File: config.mk
export PLATFORM = ihp-sg13g2
export DESIGN_NAME = keypad_scanner
export DESIGN_NICKNAME = d
export VERILOG_FILES = /design/src/rtl/keypad_scanner.sv
export SDC_FILE = /design/constraint.sdc
export NUM_CORES = 1
export LEC_CHECK = 0
export BUFFER_PORTS_ARGS = -buffer_cell sg13g2_buf_2
export CAP_MARGIN = 25
export CORE_MARGIN = 24
export CORE_UTILIZATION = 45
export CTS_CLUSTER_DIAMETER = 200
export DETAILED_ROUTE_END_ITERATION = 7
export GPL_TIMING_DRIVEN = 0
export PLACE_DENSITY = 0.65
export SLEW_MARGIN = 25
export SYNTH_ARGS = -nofsm -noshare
export SYNTH_HDL_FRONTEND = slang
export SYNTH_SLANG_ARGS = --single-unit
export TNS_END_PERCENT = 20
File: constraint.sdc
create_clock -name clk -period 1.6 [get_ports clk]
set_input_delay 0.16 -clock clk [delete_from_list [all_inputs] [get_ports clk]]
set_output_delay 0.16 -clock clk [all_outputs]
set_load 0.05 [all_outputs]
File: src/rtl/keypad_scanner.sv
// keypad_scanner: scans a 4x4 active-high key matrix one column at a time,
// debounces a single key and reports its hex code with a one-cycle valid pulse.
module keypad_scanner #(
  parameter int SETTLE_CYCLES  = 4,
  parameter int DEBOUNCE_COUNT = 8
) (
  input  logic       clk,
  input  logic       reset,
  input  logic [3:0] row,
  output logic [3:0] col,
  output logic [3:0] code,
  output logic       valid,
  output logic       key_down
);

  localparam int            SW            = (SETTLE_CYCLES > 1) ? $clog2(SETTLE_CYCLES) : 1;
  localparam logic [SW-1:0] SETTLE_LAST   = SW'(SETTLE_CYCLES - 1);
  localparam logic [7:0]    DEBOUNCE_LAST = 8'(DEBOUNCE_COUNT);

  typedef enum logic [1:0] {SCAN, PRESS, HELD} state_t;

  state_t        r_state,   w_stateNext;
  logic [SW-1:0] r_settle,  w_settleNext;
  logic [7:0]    r_cnt,     w_cntNext;
  logic [3:0]    r_col,     w_colNext;
  logic [1:0]    r_candRow, w_candRowNext;
  logic [1:0]    r_candCol, w_candColNext;
  logic [3:0]    r_code,    w_codeNext;
  logic          r_valid,   w_validNext;
  logic          r_keyDown, w_keyDownNext;

  logic          w_sample;
  logic [7:0]    w_cntInc;
  logic          w_cntDone;
  logic          w_hit;
  logic [1:0]    w_lowRow;
  logic [1:0]    w_colIdx;
  logic [3:0]    w_colRot;
  logic          w_accept;

  assign w_sample  = (r_settle == SETTLE_LAST);
  assign w_cntInc  = r_cnt + 8'd1;
  assign w_cntDone = (w_cntInc == DEBOUNCE_LAST);
  assign w_hit     = row[r_candRow];
  assign w_colIdx  = {r_col[3] | r_col[2], r_col[3] | r_col[1]};
  assign w_colRot  = {r_col[2:0], r_col[3]};
  // Lowest pressed row wins when several rows answer the same column.
  assign w_lowRow  = row[0] ? 2'd0 : row[1] ? 2'd1 : row[2] ? 2'd2 : 2'd3;

  assign col      = r_col;
  assign code     = r_code;
  assign valid    = r_valid;
  assign key_down = r_keyDown;

  always_ff @(posedge clk or posedge reset) begin
    if (reset) begin
      r_state   <= SCAN;
      r_settle  <= '0;
      r_cnt     <= 8'd0;
      r_col     <= 4'b0001;
      r_candRow <= 2'd0;
      r_candCol <= 2'd0;
      r_code    <= 4'd0;
      r_valid   <= 1'b0;
      r_keyDown <= 1'b0;
    end else begin
      r_state   <= w_stateNext;
      r_settle  <= w_settleNext;
      r_cnt     <= w_cntNext;
      r_col     <= w_colNext;
      r_candRow <= w_candRowNext;
      r_candCol <= w_candColNext;
      r_code    <= w_codeNext;
      r_valid   <= w_validNext;
      r_keyDown <= w_keyDownNext;
    end
  end

  always_comb begin
    w_stateNext   = r_state;
    w_settleNext  = w_sample ? '0 : r_settle + 1'b1;
    w_cntNext     = r_cnt;
    w_colNext     = r_col;
    w_candRowNext = r_candRow;
    w_candColNext = r_candCol;
    w_codeNext    = r_code;
    w_validNext   = 1'b0;
    w_keyDownNext = r_keyDown;
    w_accept      = 1'b0;

    if (w_sample) begin
      unique case (r_state)
        SCAN: begin
          if (row == 4'd0) begin
            w_colNext = w_colRot;
          end else begin
            w_candRowNext = w_lowRow;
            w_candColNext = w_colIdx;
            w_cntNext     = 8'd1;
            w_stateNext   = PRESS;
            w_accept      = (DEBOUNCE_COUNT == 1);
          end
        end
        PRESS: begin
          if (w_hit) begin
            w_cntNext = w_cntInc;
            w_accept  = w_cntDone;
          end else begin
            w_cntNext   = 8'd0;
            w_stateNext = SCAN;
            w_colNext   = w_colRot;
          end
        end
        HELD: begin
          if (w_hit) begin
            w_cntNext = 8'd0;
          end else if (w_cntDone) begin
            w_cntNext     = 8'd0;
            w_keyDownNext = 1'b0;
            w_colNext     = 4'b0001;
            w_stateNext   = SCAN;
          end else begin
            w_cntNext = w_cntInc;
          end
        end
        default: w_stateNext = SCAN;
      endcase
    end

    // Acceptance publishes the code in the same cycle valid rises.
    if (w_accept) begin
      w_codeNext    = {w_candRowNext, w_candColNext};
      w_validNext   = 1'b1;
      w_keyDownNext = 1'b1;
      w_cntNext     = 8'd0;
      w_stateNext   = HELD;
    end
  end

endmodule

=== Yosys cells after proc, flatten, opt, wreduce, memory -nomap -nowiden ===
Index checks and enable logic that the tools add are counted.

* Magnitude comparators: 1
* Bitwise logic cells: 2
* Mux-type cells: 40
* Multipliers: 0
* Add/sub/neg operators: 2
* Shift operators: 0
* Equality and inequality tests: 13
* Div/mod/pow operators: 0
* Reduce and logical (&&, ||, !) cells: 11

{| class="wikitable"
|+ Operators with widths
! cell !! number
|-
| $mux W8 || 6
|-
| $mux W2 || 15
|-
| $pmux W8 S3 || 1
|-
| $mux W4 || 4
|-
| $ne A3 B3 Y1 const B || 4
|-
| $pmux W4 S3 || 1
|-
| $mux W1 || 11
|-
| $add A8 B1 Y8 const B || 1
|-
| $eq A8 B4 Y1 const B || 1
|-
| $ne A2 B2 Y1 const B || 4
|-
| $pmux W2 S3 || 1
|-
| $reduce_and A6 Y1 || 1
|-
| $reduce_bool A2 Y1 || 3
|-
| $reduce_and A5 Y1 || 1
|-
| $eq A2 B2 Y1 const B || 2
|-
| $logic_not A4 Y1 || 1
|-
| $reduce_and A4 Y1 || 1
|-
| $reduce_bool A4 Y1 || 1
|-
| $lt A2 B3 Y1 const B || 1
|-
| $reduce_and A3 Y1 || 1
|-
| $reduce_bool A3 Y1 || 1
|-
| $add A2 B1 Y2 const B || 1
|-
| $bmux W1 S2 || 1
|-
| $eq A2 B1 Y1 const B || 1
|-
| other kinds (3) || 4
|}

* Bits in latches: 0
* Logic and storage cells: 78
* Memories: 0
* Bits in writable memories: 0
* Input bits: 6
* Flip-flop bits (word level): 26
* ROM bits: 0
* Output and inout port bits: 10

=== Depth between registers and ports, before layout ===
* Depth after elaboration: 7
* Mapped depth: 7
* Gate-level depth less buffers: 5

=== Worst setup path before layout ===
OpenSTA, ideal clock, no wires.

* Kind: reg2reg
* From: register r_cnt[5]
* To: register r_code[0], in the netlist code[0]
* Path slack: 477 ps
* Clock period less this slack: 1123 ps
* Required time: 1479 ps
* Path buffers: 1
* Data arrival time: 1002 ps
* Library setup time: 121 ps
* Cell stages (with the launch flop): 7
* Path through: dfrbpq_1 or4_1 nor3_2 inv_2 or4_1 buf_4 mux2_1

* Word-level cells in the longest chain between the ends: 5

{| class="wikitable"
|+ Ends and longest elaborated chain
! what !! line !! RTL
|-
| start: declaration || 24 || <nowiki>logic [7:0] r_cnt, w_cntNext;</nowiki>
|-
| start signal: assignment || 69 || <nowiki>r_cnt <= w_cntNext;</nowiki>
|-
| $add A8 B1 Y8 || 42 || <nowiki>assign w_cntInc = r_cnt + 8'd1;</nowiki>
|-
| $eq A8 B4 Y1 || 43 || <nowiki>assign w_cntDone = (w_cntInc == DEBOUNCE_LAST);</nowiki>
|-
| $mux W1 || 105 || <nowiki>if (w_hit) begin</nowiki>
|-
| $mux W1 || n/a ||
|-
| $mux W1 || 91 || <nowiki>if (w_sample) begin</nowiki>
|-
| end signal: assignment || 73 || <nowiki>r_code <= w_codeNext;</nowiki>
|-
| end: declaration || 28 || <nowiki>logic [3:0] r_code, w_codeNext;</nowiki>
|}

Every way passes these cells.
A chain may end at the register's enable or synchronous reset.

=== Final worst setup path ===
* From: register r_candRow[0]
* To: register r_cnt[6]

* Word-level cells in the longest chain between the ends: 7
* Elaborated cells on any way between the ends: 14
* Those cells by class: eq/ne: 1; mux: 10; reduce/logical: 3

{| class="wikitable"
|+ Ends and longest elaborated chain
! what !! line !! RTL
|-
| start: declaration || 26 || <nowiki>logic [1:0] r_candRow, w_candRowNext;</nowiki>
|-
| start signal: assignment || 71 || <nowiki>r_candRow <= w_candRowNext;</nowiki>
|-
| $bmux W1 S2 * || 44 || <nowiki>assign w_hit = row[r_candRow];</nowiki>
|-
| $mux W1 (not written as such) * || 44 ||
|-
| $mux W1 || 105 ||
|-
| $mux W1 || n/a ||
|-
| $mux W1 || 91 ||
|-
| $ne A3 B3 Y1 (no source line) (tied with other cells) || n/a ||
|-
| $reduce_and A3 Y1 (no source line) || n/a ||
|}

Every way passes the cells marked *; elsewhere a longest branch is shown, timed or not. The select of a mux whose other input is x is not followed.

==> impl_metrics.tcl <==
set metrics [dict create \
    status "finished, final reports clean" \
    switchingPower_uw 486 \
    syn_avg_cell_area_sq_um 17.5 \
    wl_per_cell_microns 24.8 \
    max_slew_margin_pct 87.0 \
    syn2layout_area_growth_pct 11.9 \
    die_area_sq_um 14600 \
    initial_utilization_pct 48.3 \
    ant_nets 0 \
    cts_setup_buffers 0 \
    path_cells "mux4_1 > mux2_1 > nand2b_2 > buf_1 > or3_1 > o21ai_1" \
    fp.dieW_microns 121 \
    core_region_area_sq_um 4960 \
    ir_drop_v 0.00472 \
    n_antenna_cell 0 \
    ctsResizeCount 0 \
    clock_sinks 26 \
    drt_iter0_markers 55 \
    grt_max_degree 9 \
    power.density_nw_per_um2 690 \
    final_cell_mix "dfrbpq_1 (26), buf_2 (16), o21ai_1 (16)" \
    ios 16 \
    place.port_buffers 15 \
    gp_congestion 0.493 \
    cts_buffers 5 \
    viasPerCell 6.31 \
    drv_slew 0 \
    ys_ff_latch 26 \
    grt_use_total_pct 4.25 \
    critPathMaxStageDelay_ps 320 \
    cts_tree "done" \
    syn_area_sq_um 2400 \
    hold_slack_ps 232 \
    finalSetupViolations 0 \
    p_comb_share_pct 24.3 \
    crit_arrival_ps 1380 \
    htree_levels 2 \
    clk_path_buf_depth 2 \
    clk_pin_slew_ps 50 \
    fp.dieH_microns 121 \
    rsz0062_at_grt "false" \
    hp-class "in2reg" \
    grt_overflow 0 \
    worst_pin_slew_ps 326 \
    critPathCaptureType "flip-flop" \
    grt_pass1_vias 1131 \
    syn_nets 143 \
    critPathLaunchType "flip-flop" \
    slowest_stage "mux4_1" \
    p_leak_uw 0.156 \
    ctsHoldBuffers 0 \
    fp-row-count 18 \
    synth_cell_types 29 \
    crit_path_max_fanout 8 \
    finish.utilization_pct 54.0 \
    fmax_mhz 761 \
    drive_gt1_share_pct 16.1 \
    drv_cap 0 \
    wirelength_mm 4.16 \
    synth-main-ff-cell "dfrbpq_1" \
    ys_seq_area_share_pct 53.1 \
    hpwlAfterDp_mm 3.20 \
    p_int_uw 1370 \
    finalNetCount 174 \
    first_pass_iters 4 \
    hold_violations 0 \
    fin_tns_setup_ps 0 \
    fin_crit_ps 1310 \
    grt_pass1_wl_mm 6.91 \
    clock_latency_ps 190 \
    switching_share_pct 26.2 \
    taps 0 \
    crit_required_ps 1670 \
    clock-skew-final_ps 4.40 \
    root_buffer "buf_4" \
    yosysWarnings 1 \
    antenna_found_initial 0 \
    drv_fanout 0 \
    vias 1060 \
    syn_inst 137 \
    layout_commonest_cell "dfrbpq_1" \
    p_clk_share_pct 13.9 \
    criticalPathCategory "reg2reg" \
    min_period_over_period_pct 82.2 \
    seq_power_share_pct 61.8 \
    drcViolationCount 0 \
]
## critical path: cells and delay by family (launching register included)
kind	cells	cell delay (ps)
AO/OA/AOI/OAI	1	40
AND/OR/NAND/NOR	2	240
multiplexers	2	550
flip-flops	1	210
buffers and inverters	1	160
## sequential cells by signal, summed over array words and instances (netlist names)
name / flops
r_state: 2
r_cnt: 8
r_candRow: 2
valid: 1
key_down: 1
code: 4
r_settle: 2
col: 4
r_candCol: 2
## metal layers
| layer | up-vias | track usage, % | wire length (microns) |
|---|---|---|---|
| Metal5 | - | 0 | 21 |
| Metal2 | 488 | 11.1 | 2370 |
| Metal4 | 2 | 0 | 60 |
| Metal1 | 559 | - | - |
| Metal3 | 11 | 6.45 | 1710 |
## power by group through the flow
stage	Combinational, uW	Sequential (uW)	Clock (uW)
floorplan	263	1210	0
global placement	428	1150	0
detailed placement	452	1150	0
CTS	453	1140	269
global route	495	1160	294
finish	449	1140	258
## metrics by stage
step / worst slack (ps) / cell area (sq um) / instances / total power (uW)
4_1_cts: 287 / 2680 / 168 / 1870
2_1_floorplan: 477 / 2400 / 137 / 1470
5_1_grt: 161 / 2680 / 168 / 1950
6_report: 285 / 2680 / 168 / 1850
3_5_place_dp: 284 / 2600 / 161 / 1610
3_3_place_gp: 355 / 2530 / 152 / 1580
## layout make-up
class                   instances  area (sq um)
plain buffers                   5          45.4
clock buffers                   5          72.6
clock inverters                 2          10.9
fillers                       280          2280
inverters                      13          74.4
multi-input cells              93          1000
flip-flops and latches         26          1270
repair buffers                 24           201
## synthesized netlist by cell type, types with 4 or more instances
cell type,instances,area [sq um]
dfrbpq_1,26,1270
o21ai_1,16,145
inv_1,11,59.9
a21oi_1,9,81.6
nor2_1,9,65.3
a21o_1,6,76.2
mux2_1,6,109
nand2_1,6,43.5
nand2b_1,6,54.4
and2_1,4,36.3
nor3_1,4,36.3
or4_1,4,58.1
## cells by family after synthesis
kind of cell	after synthesis	share of synthesized area [%]
AND/OR/NAND/NOR	51	21.1
AO/OA/AOI/OAI	34	14.0
flip-flops	26	53.1
buffers and inverters	18	5.00
multiplexers	7	6.13
XOR/XNOR	1	0.606
## final timing paths
kind                       cells past startpoint    startpoint           end  slack [ps]
setup / recovery                               6  r_candRow[0]      r_cnt[6]         290
hold / removal                                 3        row[0]  r_candRow[1]         230
setup reg to reg                               6  r_candRow[0]      r_cnt[6]         290
hold reg to reg                                1   r_settle[0]   r_settle[0]         280
max in group asynchronous                      4         reset        col[1]        1020
min in group asynchronous                      4         reset        col[3]         420
Note: power is estimated with default switching activity, not from simulation.
